===== src/rtl/comptest_pkg.sv =====
// Shared definitions for the comparator test board: address width default,
// scan sequencer state encoding and modulo address addition.
package comptest_pkg;

  localparam int ADR_W_DEFAULT = 4;
  localparam int ADR_MAX_W     = 16;

  typedef enum logic [2:0] {
    S_IDLE,
    S_SETUP,
    S_SETTLE,
    S_FIRE,
    S_HOLD,
    S_DONE
  } scan_state_t;

  // Callers truncate the result to their own address width, which supplies the wrap.
  function automatic logic [ADR_MAX_W-1:0] adr_add(input logic [ADR_MAX_W-1:0] a,
                                                   input logic [ADR_MAX_W-1:0] b);
    return a + b;
  endfunction

endpackage


===== src/rtl/cycle_down_counter.sv =====
// Loadable down counter that stops at zero; used for the settle and hold timers.
module cycle_down_counter #(
  parameter int W = 16
) (
  input  logic         clock,
  input  logic         reset_n,
  input  logic         load,
  input  logic [W-1:0] load_val,
  input  logic         en,
  output logic         zero
);

  logic [W-1:0] count;

  always_ff @(posedge clock) begin
    if (!reset_n) begin
      count <= '0;
    end else if (load) begin
      count <= load_val;
    end else if (en && (count != '0)) begin
      count <= count - 1'b1;
    end
  end

  assign zero = (count == '0);

endmodule


===== src/rtl/mux_scan_sequencer.sv =====
// Channel sweep sequencer driving the high/med/low pulse-injection mux addresses.
// Optional build macro MUX_SCAN_CONFLICT_CHECK_EN adds conflict_err and skips conflicting channels.
module mux_scan_sequencer
  import comptest_pkg::*;
#(
  parameter int SETTLE_CYCLES = 16,
  parameter int HOLD_CYCLES   = 4,
  parameter int ADR_W         = ADR_W_DEFAULT
) (
  input  logic             clock,
  input  logic             reset_n,
  input  logic             start,
  input  logic             abort,
  input  logic [ADR_W-1:0] first_ch,
  input  logic [ADR_W-1:0] last_ch,
  input  logic [ADR_W-1:0] med_offset,
  input  logic [ADR_W-1:0] high_offset,
  input  logic [7:0]       repeat_cnt,
  output logic [ADR_W-1:0] low_adr,
  output logic [ADR_W-1:0] med_adr,
  output logic [ADR_W-1:0] high_adr,
  output logic             mux_en,
  output logic             pulse,
  output logic             busy,
  output logic             done
`ifdef MUX_SCAN_CONFLICT_CHECK_EN
  ,
  output logic             conflict_err
`endif
);

  localparam int CNT_W = 16;
  // Timers hold the number of cycles remaining after the current one, so the
  // state is left on the cycle the counter reads zero.
  localparam logic [CNT_W-1:0] SETTLE_LOAD = CNT_W'(SETTLE_CYCLES - 1);
  localparam logic [CNT_W-1:0] HOLD_LOAD   = CNT_W'(HOLD_CYCLES - 1);

  scan_state_t      state;
  logic [ADR_W-1:0] last_cfg;
  logic [ADR_W-1:0] med_off_cfg;
  logic [ADR_W-1:0] high_off_cfg;
  logic [7:0]       rep_cfg;
  logic [7:0]       pulses_left;
  logic [7:0]       rep_eff;
  logic [ADR_W-1:0] low_next;
  logic             settle_zero;
  logic             hold_zero;
  logic             chan_end;

  function automatic logic [ADR_W-1:0] wrap_add(input logic [ADR_W-1:0] a,
                                                input logic [ADR_W-1:0] b);
    return ADR_W'(adr_add(ADR_MAX_W'(a), ADR_MAX_W'(b)));
  endfunction

  assign rep_eff  = (repeat_cnt == 8'd0) ? 8'd1 : repeat_cnt;
  assign low_next = wrap_add(low_adr, ADR_W'(1));

  cycle_down_counter #(.W(CNT_W)) u_settle_cnt (
    .clock    (clock),
    .reset_n  (reset_n),
    .load     (state == S_SETUP),
    .load_val (SETTLE_LOAD),
    .en       (state == S_SETTLE),
    .zero     (settle_zero)
  );

  cycle_down_counter #(.W(CNT_W)) u_hold_cnt (
    .clock    (clock),
    .reset_n  (reset_n),
    .load     (state == S_FIRE),
    .load_val (HOLD_LOAD),
    .en       (state == S_HOLD),
    .zero     (hold_zero)
  );

  // A channel ends after its last hold, or straight from SETUP when its addresses collide.
  always_comb begin
    chan_end = (state == S_HOLD) && hold_zero && (pulses_left == 8'd0);
`ifdef MUX_SCAN_CONFLICT_CHECK_EN
    if ((state == S_SETUP) &&
        ((low_adr == med_adr) || (low_adr == high_adr) || (med_adr == high_adr))) begin
      chan_end = 1'b1;
    end
`endif
  end

  always_ff @(posedge clock) begin
    if (!reset_n) begin
      state        <= S_IDLE;
      low_adr      <= '0;
      med_adr      <= '0;
      high_adr     <= '0;
      mux_en       <= 1'b0;
      pulse        <= 1'b0;
      busy         <= 1'b0;
      done         <= 1'b0;
      pulses_left  <= 8'd0;
`ifdef MUX_SCAN_CONFLICT_CHECK_EN
      conflict_err <= 1'b0;
`endif
    end else begin
      pulse <= 1'b0;
      done  <= 1'b0;
      if (abort) begin
        // Addresses deliberately keep their last value on abort.
        state  <= S_IDLE;
        mux_en <= 1'b0;
        busy   <= 1'b0;
      end else if (chan_end) begin
        mux_en <= 1'b0;
`ifdef MUX_SCAN_CONFLICT_CHECK_EN
        if (state == S_SETUP) begin
          conflict_err <= 1'b1;
        end
`endif
        if (low_adr == last_cfg) begin
          state <= S_DONE;
          done  <= 1'b1;
        end else begin
          state       <= S_SETUP;
          low_adr     <= low_next;
          med_adr     <= wrap_add(low_next, med_off_cfg);
          high_adr    <= wrap_add(low_next, high_off_cfg);
          pulses_left <= rep_cfg;
        end
      end else begin
        case (state)
          S_IDLE: begin
            if (start) begin
              state        <= S_SETUP;
              busy         <= 1'b1;
              mux_en       <= 1'b0;
              last_cfg     <= last_ch;
              med_off_cfg  <= med_offset;
              high_off_cfg <= high_offset;
              rep_cfg      <= rep_eff;
              pulses_left  <= rep_eff;
              low_adr      <= first_ch;
              med_adr      <= wrap_add(first_ch, med_offset);
              high_adr     <= wrap_add(first_ch, high_offset);
`ifdef MUX_SCAN_CONFLICT_CHECK_EN
              conflict_err <= 1'b0;
`endif
            end
          end
          S_SETUP: begin
            state  <= S_SETTLE;
            mux_en <= 1'b1;
          end
          S_SETTLE: begin
            if (settle_zero) begin
              state <= S_FIRE;
              pulse <= 1'b1;
            end
          end
          S_FIRE: begin
            state       <= S_HOLD;
            pulses_left <= pulses_left - 8'd1;
          end
          S_HOLD: begin
            if (hold_zero) begin
              state <= S_FIRE;
              pulse <= 1'b1;
            end
          end
          S_DONE: begin
            state <= S_IDLE;
            busy  <= 1'b0;
          end
          default: begin
            state  <= S_IDLE;
            mux_en <= 1'b0;
            busy   <= 1'b0;
          end
        endcase
      end
    end
  end

endmodule


===== config.mk =====
export PLATFORM = ihp-sg13g2
export DESIGN_NAME = mux_scan_sequencer
export DESIGN_NICKNAME = d
export VERILOG_FILES = /design/src/rtl/comptest_pkg.sv /design/src/rtl/cycle_down_counter.sv /design/src/rtl/mux_scan_sequencer.sv
export SDC_FILE = /design/constraint.sdc
export NUM_CORES = 1
export LEC_CHECK = 0
export BUFFER_PORTS_ARGS = -buffer_cell sg13g2_buf_2
export CAP_MARGIN = 0
export CORE_UTILIZATION = 48
export DETAILED_ROUTE_END_ITERATION = 10
export HOLD_SLACK_MARGIN = 0.02
export PLACE_DENSITY = 0.64
export SYNTH_ARGS = -nofsm -noshare
export SYNTH_HDL_FRONTEND = slang
export SYNTH_SLANG_ARGS = --single-unit

===== constraint.sdc =====
create_clock -name clock -period 3.7 [get_ports clock]
set_input_delay 0.185 -clock clock [delete_from_list [all_inputs] [get_ports clock]]
set_output_delay 0.185 -clock clock [all_outputs]
set_load 0.02 [all_outputs]

Word level (Yosys, flattened, before mapping)
Index checks and enable logic that the tools add are counted.
{ "word_totals": {"output_inout_bits": 16, "word_cells": 105, "inputBits": 28, "ff_bits": 79} }
{ "op_classes": {"add_sub_neg": 8, "n_mux": 35, "n_bitwise": 5, "n_reduce_logical": 29, "eq_ne": 11} }
{ "op_table": {"columns": ["operator", "n"], "rows": [
  ["$mux 4", 14],
  ["$logic_not 16->1", 2],
  ["$mux 8", 4],
  ["$reduce_bool 16->1", 2],
  ["$sub 16x1->16 const B", 2],
  ["$add 4x4->4", 4],
  ["$logic_not 8->1", 2],
  ["$pmux 8 s2", 1],
  ["$mux 3", 5],
  ["$pmux 3 s5", 1],
  ["$ne 3x3->1 const B", 3],
  ["$reduce_and 4->1", 2],
  ["$reduce_bool 2->1", 4],
  ["$reduce_or 4->1", 2],
  ["$sub 8x1->8 const B", 1],
  ["$eq 3x2->1 const B", 2],
  ["$eq 3x3->1 const B", 2],
  ["$reduce_and 3->1", 2],
  ["$reduce_or 2->1", 3],
  ["$reduce_or 3->1", 2],
  ["$mux 1", 5],
  ["$not 1->1", 5],
  ["$reduce_and 5->1", 1],
  ["$add 4x1->4 const B", 1],
  ["other kinds (10)", 16]
]} }

Longest topological paths before layout
Gate-level depths: netlist of run 1.
{ "depth": {"depth_word": 5, "ltp_mapped": 10, "ltp_nobuf": 6} }

By module
Synthesis of run 1 repeated with hierarchy kept, for this count alone.
{ "unflattened": {"cells_unflattened": 563, "area_unflattened_um2": 8756.1} }
{ "by_module_without_submodules": {"columns": ["module", "area_each_um2", "cells_each", "n_inst", "seq_area_each_um2"], "rows": [
  ["mux_scan_sequencer", 5290.6, 337, 1, 2302.5],
  ["cycle_down_counter", 1732.8, 113, 2, 783.8]
]} }

Worst setup path before layout of run 1
OpenSTA, ideal clock, no wires.
{ "synth_timing": {"kind": "flip-flop to flip-flop", "start": "reg pulses_left[0]", "end": "reg low_adr[1]", "setup_time_ps": 126, "required_time_ps": 3574, "arrival_time_ps": 1173, "period_less_slack_ps": 1300, "path_slack_ps": 2400, "n_path_buf": 4, "stages_incl_launch_ff": 11, "path_cell_list": "dfrbpq_1 -> buf_8 -> nor4_2 -> and2_1 -> buf_8 -> and3_1 -> buf_2 -> buf_8 -> nand4_1 -> a21o_1 -> o21ai_1"} }
{ "synth_via": {"elab_chain_len": 4, "elab_cells_between_ends": 7, "cone_classes": "eq/ne (1); mux (1); reduce/logical (5)"} }
{ "synth_lines": {"columns": ["item", "line", "text"], "rows": [
  ["start: declaration", "mux_scan_sequencer.sv:43", "logic [7:0] pulses_left;"],
  ["start signal: assignment", "mux_scan_sequencer.sv:124", "pulses_left <= rep_cfg;"],
  ["start signal: assignment", "mux_scan_sequencer.sv:137", "pulses_left <= rep_eff;"],
  ["start signal: assignment", "mux_scan_sequencer.sv:158", "pulses_left <= pulses_left - 8'd1;"],
  ["$logic_not 8->1 *", "mux_scan_sequencer.sv:78", "chan_end = (state == S_HOLD) && hold_zero && (pulses_left == 8'd0);"],
  ["$logic_and 1x1->1 *", "mux_scan_sequencer.sv:78", null],
  ["$ne 2x2->1 (no line) or $reduce_bool 2->1 (tied branches)", null, null],
  ["$reduce_and 4->1 (no line)", null, null],
  ["end signal: assignment", "mux_scan_sequencer.sv:121", "low_adr <= low_next;"],
  ["end signal: assignment", "mux_scan_sequencer.sv:138", "low_adr <= first_ch;"],
  ["end: declaration", "mux_scan_sequencer.sv:19", "output logic [ADR_W-1:0] low_adr,"]
]} }
Mark *: on every way between the ends. The rest lies on a longest branch, timed or not.
A chain may end at the register's enable or synchronous reset.

Worst setup path after layout of run 1
{ "layout_timing": {"start": "reg state[1]", "end": "reg high_adr[0]"} }
{ "layout_via": {"elab_chain_len": 5, "elab_cells_between_ends": 9, "cone_classes": "eq/ne (2); mux (1); reduce/logical (6)"} }
{ "layout_lines": {"columns": ["item", "line", "text"], "rows": [
  ["start: declaration", "mux_scan_sequencer.sv:38", "scan_state_t state;"],
  ["start signal: assignment", "mux_scan_sequencer.sv:89", "state <= S_IDLE;"],
  ["start signal: assignment", "mux_scan_sequencer.sv:106", "state <= S_IDLE;"],
  ["start signal: assignment", "mux_scan_sequencer.sv:117", "state <= S_DONE;"],
  ["$eq 3x3->1", "mux_scan_sequencer.sv:78", null],
  ["$logic_and 1x1->1 (2 in a row)", "mux_scan_sequencer.sv:78", null],
  ["$ne 2x2->1 (no line) or $reduce_bool 2->1 (tied branches)", null, null],
  ["$reduce_and 4->1 (no line)", null, null],
  ["end signal: assignment", "mux_scan_sequencer.sv:123", "high_adr <= wrap_add(low_next, high_off_cfg);"],
  ["end signal: assignment", "mux_scan_sequencer.sv:140", "high_adr <= wrap_add(first_ch, high_offset);"],
  ["end: declaration", "mux_scan_sequencer.sv:21", "output logic [ADR_W-1:0] high_adr,"]
]} }
Several ways; a longest one is shown, not always the timed one.

==> impl_metrics.tcl, run 1 <==
set metrics [dict create \
    die_y_um 168 \
    cts_buffers 17 \
    grt_pass1_vias 3849 \
    drt_first_pass_iters 4 \
    slew_headroom 0.815 \
    p_switching_uw 368 \
    outcome "finished with violations" \
    required_ns 3.91 \
    grt_pass1_wl_mm 23.0 \
    clkPwrFrac 0.267 \
    hpwl_mm 10.7 \
    cts_buffer_depth 2 \
    drive_gt1_frac 0.129 \
    crit_slowest_cell "nand4_1" \
    hold_viol 0 \
    cellLeakagePower_nw 510 \
    rr_endpoint "high_adr[0]" \
    power.share.sequential 0.625 \
    drt_wl_total_mm 13.8 \
    cts_max_level 4 \
    wl_per_cell_um 21.7 \
    reg2reg_depth 8 \
    fin_ws_ns 1.86 \
    metal3WireLength_mm 6.53 \
    dieArea_sq_um 28300 \
    root_buffer "buf_4" \
    antenna-diode-count 0 \
    slowest_delay_ns 0.42 \
    wl_metal2_mm 7.02 \
    drv_fanout 1 \
    syn_area_per_cell_sq_um 16.8 \
    start_util 0.499 \
    gp_congestion 0.508 \
    vias_per_cell 5.77 \
    io_buffers 43 \
    crit_path_max_fanout 8 \
    syn_area_sq_um 8530 \
    final.setup.tns_ns 0 \
    p_comb_frac 0.109 \
    fp.coreArea_sq_um 17100 \
    hold_depth 3 \
    post-place-ws_ns 1.87 \
    reg2reg_slack_ns 1.86 \
    cts_resized 0 \
    tapCellCount 0 \
    r2r-start "state[1]" \
    post-cts-setup-buffer-count 0 \
    drcViolationCount 0 \
    synthFlopType "dfrbpq_1" \
    min-delay-start "high_offset[2]" \
    antenna_found_initial 0 \
    cts_num_sinks 79 \
    fin_crit_ns 1.84 \
    setup_viol 0 \
    setup.worst_path.end_class "flop" \
    vdd_ir_drop_max_uv 3890 \
    wl_metal4_um 202 \
    timing.final.crit_share 0.497 \
    tightest_slew_ns 0.465 \
    path_clk_slew_ns 0.03 \
    synthCells 508 \
    synth.distinct_cells 35 \
    power_mw 2.05 \
    hold_end "high_off_cfg[2]" \
    worst_hold_slack_ns 0.0342 \
    grt_max_degree 17 \
    grt_usage 0.0698 \
    postPlaceCellArea_sq_um 9190 \
    boundaryPins 44 \
    insertion_delay_ns 0.33 \
    slew_violations 0 \
    ys_ff_latch 79 \
    yosysSeqAreaShare 0.454 \
    final_cell_area_sq_um 9660 \
    num-nets-final 663 \
    cp-start-kind "flop" \
    violations "max-fanout violations" \
    crit_path_frequent_cell "buf_1" \
    vias 3657 \
    rsz0062_at_grt "no" \
    dieWidth_um 168 \
    worstPathArrival_ns 2.05 \
    max_freq_ghz 0.544 \
    crit_start "state[1]" \
    syn2layout_area_growth_pct 13.2 \
    intPower_mw 1.68 \
    fp-row-count 34 \
    hp-class "in2reg" \
    dr.max_layer_used "Metal4" \
    antenna_left 0 \
    clock_skew_ns 0.00363 \
    power_density_nw_per_um2 212 \
    crit_chain "buf_1, nor2_2, and4_1, nand4_1, a21oi_2, buf_1, nand2b_1, a21oi_1" \
    drtIter0Drc 152 \
    synth_warnings 1 \
    gr-total-overflow 0 \
    path_class "reg2reg" \
    cts_tree "done" \
    switching_share 0.180 \
    max_cap_viol_count 0 \
    hold_buffers 0 \
]
-- routing by layer --
layer	vias to the layer above	global-route usage
Metal4	0	0
Metal1	1971	-
Metal5	-	0
Metal2	1646	0.163
Metal3	40	0.121
-- placed cells by master (no fill, tap or decap), types with 14 or more instances in the layout --
cell type  instances
a21oi_1           44
buf_1             20
buf_2             43
buf_8             16
dfrbpq_1          79
inv_1             16
mux2_1            31
nand2_1           33
nand2b_1          17
nand3_1           14
nor2_1            40
nor3_1            19
o21ai_1           36
tiehi             79
xnor2_1           37
xor2_1            19
-- power groups by stage --
| stage | Combinational, mW | Clock, mW | Sequential [mW] |
|---|---|---|---|
| floorplan | 0.186 | 0 | 1.28 |
| global placement | 0.216 | 0 | 1.29 |
| detailed placement | 0.219 | 0 | 1.29 |
| CTS | 0.220 | 0.563 | 1.28 |
| global route | 0.250 | 0.598 | 1.28 |
| finish | 0.222 | 0.546 | 1.28 |
-- critical path: cells and delay by family, from the launching register on --
family                 cells  cell delay (ns)
AO/OA/AOI/OAI              2             0.31
buffers and inverters      2             0.34
flip-flops                 1             0.20
AND/OR/NAND/NOR            4             0.87
-- logic make-up (layout without fill, tap and decap cells) --
kind of cell / after synthesis / count (layout) / synth area share
flip-flops: 79 / 79 / 0.454
AO/OA/AOI/OAI: 93 / 93 / 0.105
buffers and inverters: 52 / 100 / 0.0610
XOR/XNOR: 56 / 56 / 0.0953
other: 1 / 79 / 0.000851
multiplexers: 31 / 31 / 0.0659
AND/OR/NAND/NOR: 196 / 196 / 0.218
-- sequential cells by signal, summed over array words and instances, names as in the netlist --
signal,count
mux_en,1
low_adr,4
med_off_cfg,4
rep_cfg,8
med_adr,4
high_off_cfg,4
busy,1
high_adr,4
u_hold_cnt.count,16
u_settle_cnt.count,16
done,1
state,3
pulses_left,8
pulse,1
last_cfg,4
-- worst max-delay path by stage --
stage,slack [ns],end,depth (start not counted)
2_1_floorplan,2.40,low_adr[1],10
3_3_place_gp,1.97,rep_cfg[2],7
3_5_place_dp,1.87,high_adr[0],8
4_1_cts,1.87,high_adr[0],8
5_1_grt,1.71,high_adr[0],8
6_report,1.86,high_adr[0],8
-- cell usage after synthesis (7+ instances only) --
library cell  count  area [sq um]
dfrbpq_1         79          3870
a21oi_1          44           399
nor2_1           40           290
xnor2_1          37           537
o21ai_1          36           327
nand2_1          33           240
mux2_1           31           562
nor3_1           19           172
xor2_1           19           276
buf_1            18           131
nand2b_1         17           154
inv_1            15          81.6
nand3_1          14           127
and2_1           13           118
nor2b_1          10          90.7
buf_4             9           131
nor4_1            8          87.1
nor3_2            7           114
or4_1             7           102
-- through the flow --
| stage | std cells | util |
|---|---|---|
| CTS | 630 | 0.561 |
| detailed placement | 612 | 0.538 |
| floorplan | 586 | - |
| finish | 634 | 0.565 |
| global route | 634 | 0.565 |
| global placement | 612 | 0.538 |
-- layout make-up --
class	count	area, sq um
fillers	946	7430
multi-input cells	376	4130
flip-flops and latches	79	3870
repair buffers	67	601
tie cells	79	573
clock buffers	17	392
inverters	15	81.6
clock inverters	1	5.44
(Power assumes the default switching activity.)
==> inputs of run 2 (changes only) <==
--- a/config.mk
+++ b/config.mk
@@ -10,7 +10,7 @@
 export CORE_UTILIZATION = 48
 export DETAILED_ROUTE_END_ITERATION = 10
 export HOLD_SLACK_MARGIN = 0.02
-export PLACE_DENSITY = 0.64
+export PLACE_DENSITY = 0.66
 export SYNTH_ARGS = -nofsm -noshare
 export SYNTH_HDL_FRONTEND = slang
 export SYNTH_SLANG_ARGS = --single-unit
==> constraint.sdc (replaced) <==
create_clock -name clock -period 1.5 [get_ports clock]
set_input_delay 0.075 -clock clock [delete_from_list [all_inputs] [get_ports clock]]
set_output_delay 0.075 -clock clock [all_outputs]
set_load 0.02 [all_outputs]
==> run 2 against run 1 <==
Effect of this change: the run still ends with max-fanout violations unresolved; via count is 3.0% higher; critical path depth is 2 lower; first-iteration DRC count is 49% higher; global-route usage is 0.22 points higher; sequential power is 150% higher; core utilization is 3.3 points higher; non-clock buffer count is 47 higher; count of clock-buffer cells in the layout stayed put; final cell count is 7.4% higher; highest routed layer unchanged.
==> impl_metrics.tcl, run 2 (synthesized netlist as in run 1, its figures left out) <==
set metrics [dict create \
    outcome "finished with violations" \
    violations "max-fanout violations" \
    intPower_mw 4.17 \
    cp_top_family "simple AND/OR/NAND/NOR gates" \
    power.share.sequential 0.619 \
    gp_congestion 0.510 \
    hp-class "in2reg" \
    cts_max_level 4 \
    slew_violations 0 \
    layout_common_cells "dfrbpq_1, tiehi, buf_2" \
    grt_usage 0.0721 \
    final.setup.tns_ns 0 \
    io_buffers 43 \
    dieArea_sq_um 28300 \
    antenna-diode-count 0 \
    cts_buffers 17 \
    fp.coreArea_sq_um 17100 \
    cp-start-kind "flop" \
    setup.worst_path.end_class "flop" \
    setup_viol 0 \
    required_ns 1.70 \
    slew_headroom 0.884 \
    drv_fanout 1 \
    tightest_slew_ns 0.291 \
    cp_num_buf_inv 0 \
    max_freq_ghz 0.708 \
    worstPathArrival_ns 1.62 \
    tapCellCount 0 \
    slowest_delay_ns 0.29 \
    power_density_nw_per_um2 498 \
    switching_share 0.180 \
    timing.final.crit_share 0.941 \
    clkPwrFrac 0.263 \
    crit_path_max_fanout 5 \
    root_buffer "buf_4" \
    drt_wl_total_mm 14.4 \
    power_mw 5.09 \
    fin_util 0.598 \
    antenna_left 0 \
    path_class "reg2reg" \
    vias 3768 \
    reg.largest.list "u_hold_cnt.count x16, u_settle_cnt.count x16" \
    fp-row-count 34 \
    fin_ws_ns 0.0883 \
    p_switching_uw 917 \
    drcViolationCount 0 \
    max_cap_viol_count 0 \
    cts_tree "done" \
    hold_viol 0 \
    gr-total-overflow 0 \
    grt_pass1_wl_mm 23.7 \
    p_comb_frac 0.118 \
    grt_max_degree 17 \
    path_clk_slew_ns 0.03 \
    hpwl_mm 11.2 \
    start_util 0.499 \
    boundaryPins 44 \
    fin_crit_ns 1.41 \
    drt_first_pass_iters 4 \
    cellLeakagePower_nw 483 \
    drive_gt1_frac 0.138 \
    vias_per_cell 5.53 \
    cts_num_sinks 79 \
    wl_per_cell_um 21.2 \
    drtIter0Drc 226 \
    crit_slowest_cell "or4_1" \
    antenna_found_initial 0 \
    post-place-ws_ns 0.0595 \
    syn2layout_area_growth_pct 19.8 \
    die_y_um 168 \
    crit_chain "or4_1, nor4_2, nand2b_1, nor3_1, mux2_1, nor2_1" \
    dieWidth_um 168 \
    vdd_ir_drop_max_uv 8170 \
    num-nets-final 710 \
    insertion_delay_ns 0.33 \
    grt_pass1_vias 3904 \
    cts_buffer_depth 2 \
    clock_skew_ns 0.00300 \
]
run 2: changes by cell type in the layout (fill, tap and decap cells not counted):
| cell | change |
|---|---|
| buf_1 | +18 |
| a21o_2 | +1 |
| and3_2 | +1 |
| buf_4 | +1 |
| dlygate4sd3_1 | +19 |
| buf_8 | +2 |
| and3_1 | -1 |
| buf_2 | +7 |
| a21o_1 | -1 |
run 2: layout make-up:
cell class,count,area (sq um)
Fill cell,927,6860
Multi-Input combinational cell,376,4140
Sequential cell,79,3870
Timing Repair Buffer,114,1170
Tie cell,79,573
Clock buffer,17,392
Inverter,15,81.6
Clock inverter,1,5.44
run 2: power by group through the flow:
| stage | registers [mW] | clock network, mW | logic [mW] |
|---|---|---|---|
| finish | 3.15 | 1.34 | 0.603 |
| global route | 3.17 | 1.46 | 0.672 |
| CTS | 3.15 | 1.38 | 0.601 |
| detailed placement | 3.18 | 0 | 0.562 |
| global placement | 3.18 | 0 | 0.553 |
| floorplan | 3.15 | 0 | 0.459 |
run 2: tightest hold or removal path: stages:
cell	delay, ns
buf_2	0.08
nand2b_1	0.06
a21oi_1	0.08
nor3_1	0.04
run 2: repair_timing:
action | 4_1_cts | 5_1_grt
endpoints found under the hold margin | 24 | 0
setup buffers | 0 | 8
endpoints found under the setup margin | 0 | 15
hold buffers | 23 | 0
gates resized for setup | 0 | 2
run 2: metrics by stage:
stage | cells | area (sq um) | hold slack (ns)
after floorplan | 586 | 9100 | 0.166
after global placement | 632 | 9390 | 0.262
after detailed placement | 632 | 9390 | 0.267
after CTS | 673 | 10200 | 0.0234
after global routing | 681 | 10200 | 0.0368
final | 681 | 10200 | 0.0346
run 2: path summary, 6_finish.rpt:
path / depth (start not counted) / slack, ns / endpoint / from
worst min register to register: 2 / 0.30 / u_settle_cnt.count[15] / u_settle_cnt.count[15]
worst min-delay path: 4 / 0.03 / mux_en / start
worst max register to register: 6 / 0.09 / u_settle_cnt.count[14] / u_settle_cnt.count[5]
worst max-delay path: 6 / 0.09 / u_settle_cnt.count[14] / u_settle_cnt.count[5]
run 2: layer usage:
layer	GRT usage	routed length [um]	vias up
Metal3	0.115	6540	54
Metal1	-	-	2062
Metal2	0.180	7600	1652
Metal5	0	0	-
Metal4	0	310	0
==> inputs of run 3 (changes only) <==
--- a/config.mk
+++ b/config.mk
@@ -11,6 +11,8 @@
 export DETAILED_ROUTE_END_ITERATION = 10
 export HOLD_SLACK_MARGIN = 0.02
 export PLACE_DENSITY = 0.66
+export RECOVER_POWER = 25
 export SYNTH_ARGS = -nofsm -noshare
 export SYNTH_HDL_FRONTEND = slang
 export SYNTH_SLANG_ARGS = --single-unit
+export TNS_END_PERCENT = 20
==> run 3 against run 2 <==
Effect of this change: the flow still finishes with violations (max-fanout violations); routed wire length about the same; maximum frequency rose by 0.13%; count of clock-buffer cells in the layout unchanged; largest cell class unchanged; largest power group unchanged.
==> impl_metrics.tcl, run 3 (synthesized netlist as in run 1, its figures left out) <==
set metrics [dict create \
    outcome "finished with violations" \
    violations "max-fanout violations" \
    num-nets-final 710 \
    hpwl_mm 11.2 \
    final_cell_area_sq_um 10200 \
    fp.coreArea_sq_um 17100 \
    cts_tree "done" \
    cts_max_level 4 \
    path_class "reg2reg" \
    fillers 929 \
    slowest_delay_ns 0.29 \
    grt_pass1_vias 3904 \
    grt_usage 0.0721 \
    gp_congestion 0.510 \
    cts_buffer_depth 2 \
    grt_max_degree 17 \
    fin_crit_ns 1.41 \
    syn2layout_area_growth_pct 19.5 \
    tightest_slew_ns 0.289 \
    vias_per_cell 5.54 \
    post-place-ws_ns 0.0595 \
    cts_num_sinks 79 \
    grt_pass1_wl_mm 23.7 \
    root_buffer "buf_4" \
    timing.final.crit_share 0.940 \
    cp-start-kind "flop" \
    layout_common_cells "dfrbpq_1, tiehi, buf_1" \
    clock_skew_ns 0.00324 \
    slew_violations 0 \
    power_density_nw_per_um2 499 \
    cts_buffers 17 \
    wl_per_cell_um 21.2 \
    tapCellCount 0 \
    setup_viol 0 \
    final.setup.tns_ns 0 \
    drive_gt1_frac 0.115 \
    fin_ws_ns 0.0902 \
    drv_fanout 1 \
    insertion_delay_ns 0.33 \
    io_buffers 43 \
    vias 3772 \
    drt_first_pass_iters 4 \
    hp-class "in2reg" \
    drt_wl_total_mm 14.4 \
    dieWidth_um 168 \
    hold_viol 0 \
    reg.largest.list "u_hold_cnt.count x16, u_settle_cnt.count x16" \
    worstPathArrival_ns 1.62 \
    path_clk_slew_ns 0.03 \
    max_cap_viol_count 0 \
    required_ns 1.71 \
    crit_path_max_fanout 5 \
    drtIter0Drc 223 \
    postPlaceCellArea_sq_um 9390 \
    gr-total-overflow 0 \
    setup.worst_path.end_class "flop" \
    die_y_um 168 \
    start_util 0.499 \
    max_freq_ghz 0.709 \
    dieArea_sq_um 28300 \
    crit_chain "or4_1, nor4_2, nand2b_1, nor3_1, mux2_1, nor2_1" \
    cellLeakagePower_nw 483 \
    boundaryPins 44 \
    slew_headroom 0.885 \
    fp-row-count 34 \
    crit_slowest_cell "or4_1" \
    vdd_ir_drop_max_uv 8170 \
    antenna_found_initial 0 \
    antenna-diode-count 0 \
    drcViolationCount 0 \
    antenna_left 0 \
]
-- run 3: changes by cell type in the layout (fill, tap and decap cells not counted) --
| cell | change |
|---|---|
| buf_1 | +16 |
| buf_2 | -16 |
-- run 3: power breakdown --
| part | total [mW] | internal (mW) | switching [mW] |
|---|---|---|---|
| clock network | 1.34 | 0.805 | 0.533 |
| registers | 3.15 | 3.06 | 0.0919 |
| logic | 0.599 | 0.306 | 0.293 |
| total | 5.09 | 4.17 | 0.918 |
-- run 3: cell type report --
type	count	area (sq um)	area share
inverters	15	81.6	0.00801
tie cells	79	573	0.0562
clock inverters	1	5.44	0.000534
flip-flops and latches	79	3870	0.380
repair buffers	114	1140	0.112
clock buffers	17	392	0.0384
multi-input cells	376	4140	0.406
-- run 3: per-stage QoR --
stage | utilization | total power [mW] | cells | hold slack [ns]
floorplan | - | 3.61 | 586 | 0.166
global placement | 0.549 | 3.73 | 632 | 0.262
detailed placement | 0.549 | 3.74 | 632 | 0.267
CTS | 0.595 | 5.13 | 673 | 0.0234
global route | 0.597 | 5.29 | 681 | 0.0368
finish | 0.597 | 5.09 | 681 | 0.0300
-- run 3: repair_timing --
| item | CTS | global route |
|---|---|---|
| setup buffers | 0 | 8 |
| setup endpoints to repair | 0 | 15 |
| endpoints found under the hold margin | 24 | 0 |
| hold buffers | 23 | 0 |
| resized for setup | 0 | 2 |
-- run 3: final timing paths --
path	slack, ns	startpoint	cells after the start	endpoint
max	0.09	u_settle_cnt.count[5]	6	u_settle_cnt.count[14]
min	0.03	start	4	mux_en
max reg2reg	0.09	u_settle_cnt.count[5]	6	u_settle_cnt.count[14]
min reg2reg	0.30	u_settle_cnt.count[15]	2	u_settle_cnt.count[15]
-- run 3: routing by layer --
| metal | GRT usage | up-vias | wire (um) |
|---|---|---|---|
| Metal1 | - | 2062 | - |
| Metal2 | 0.180 | 1660 | 7660 |
| Metal3 | 0.115 | 50 | 6540 |
| Metal4 | 0 | 0 | 239 |
| Metal5 | 0 | - | 0 |
-- run 3: worst max-delay path, delay by kind of cell (launching register included) --
family / cells / cell delay (ns)
AND/OR/NAND/NOR: 5 / 0.86
flip-flops: 1 / 0.21
multiplexers: 1 / 0.21
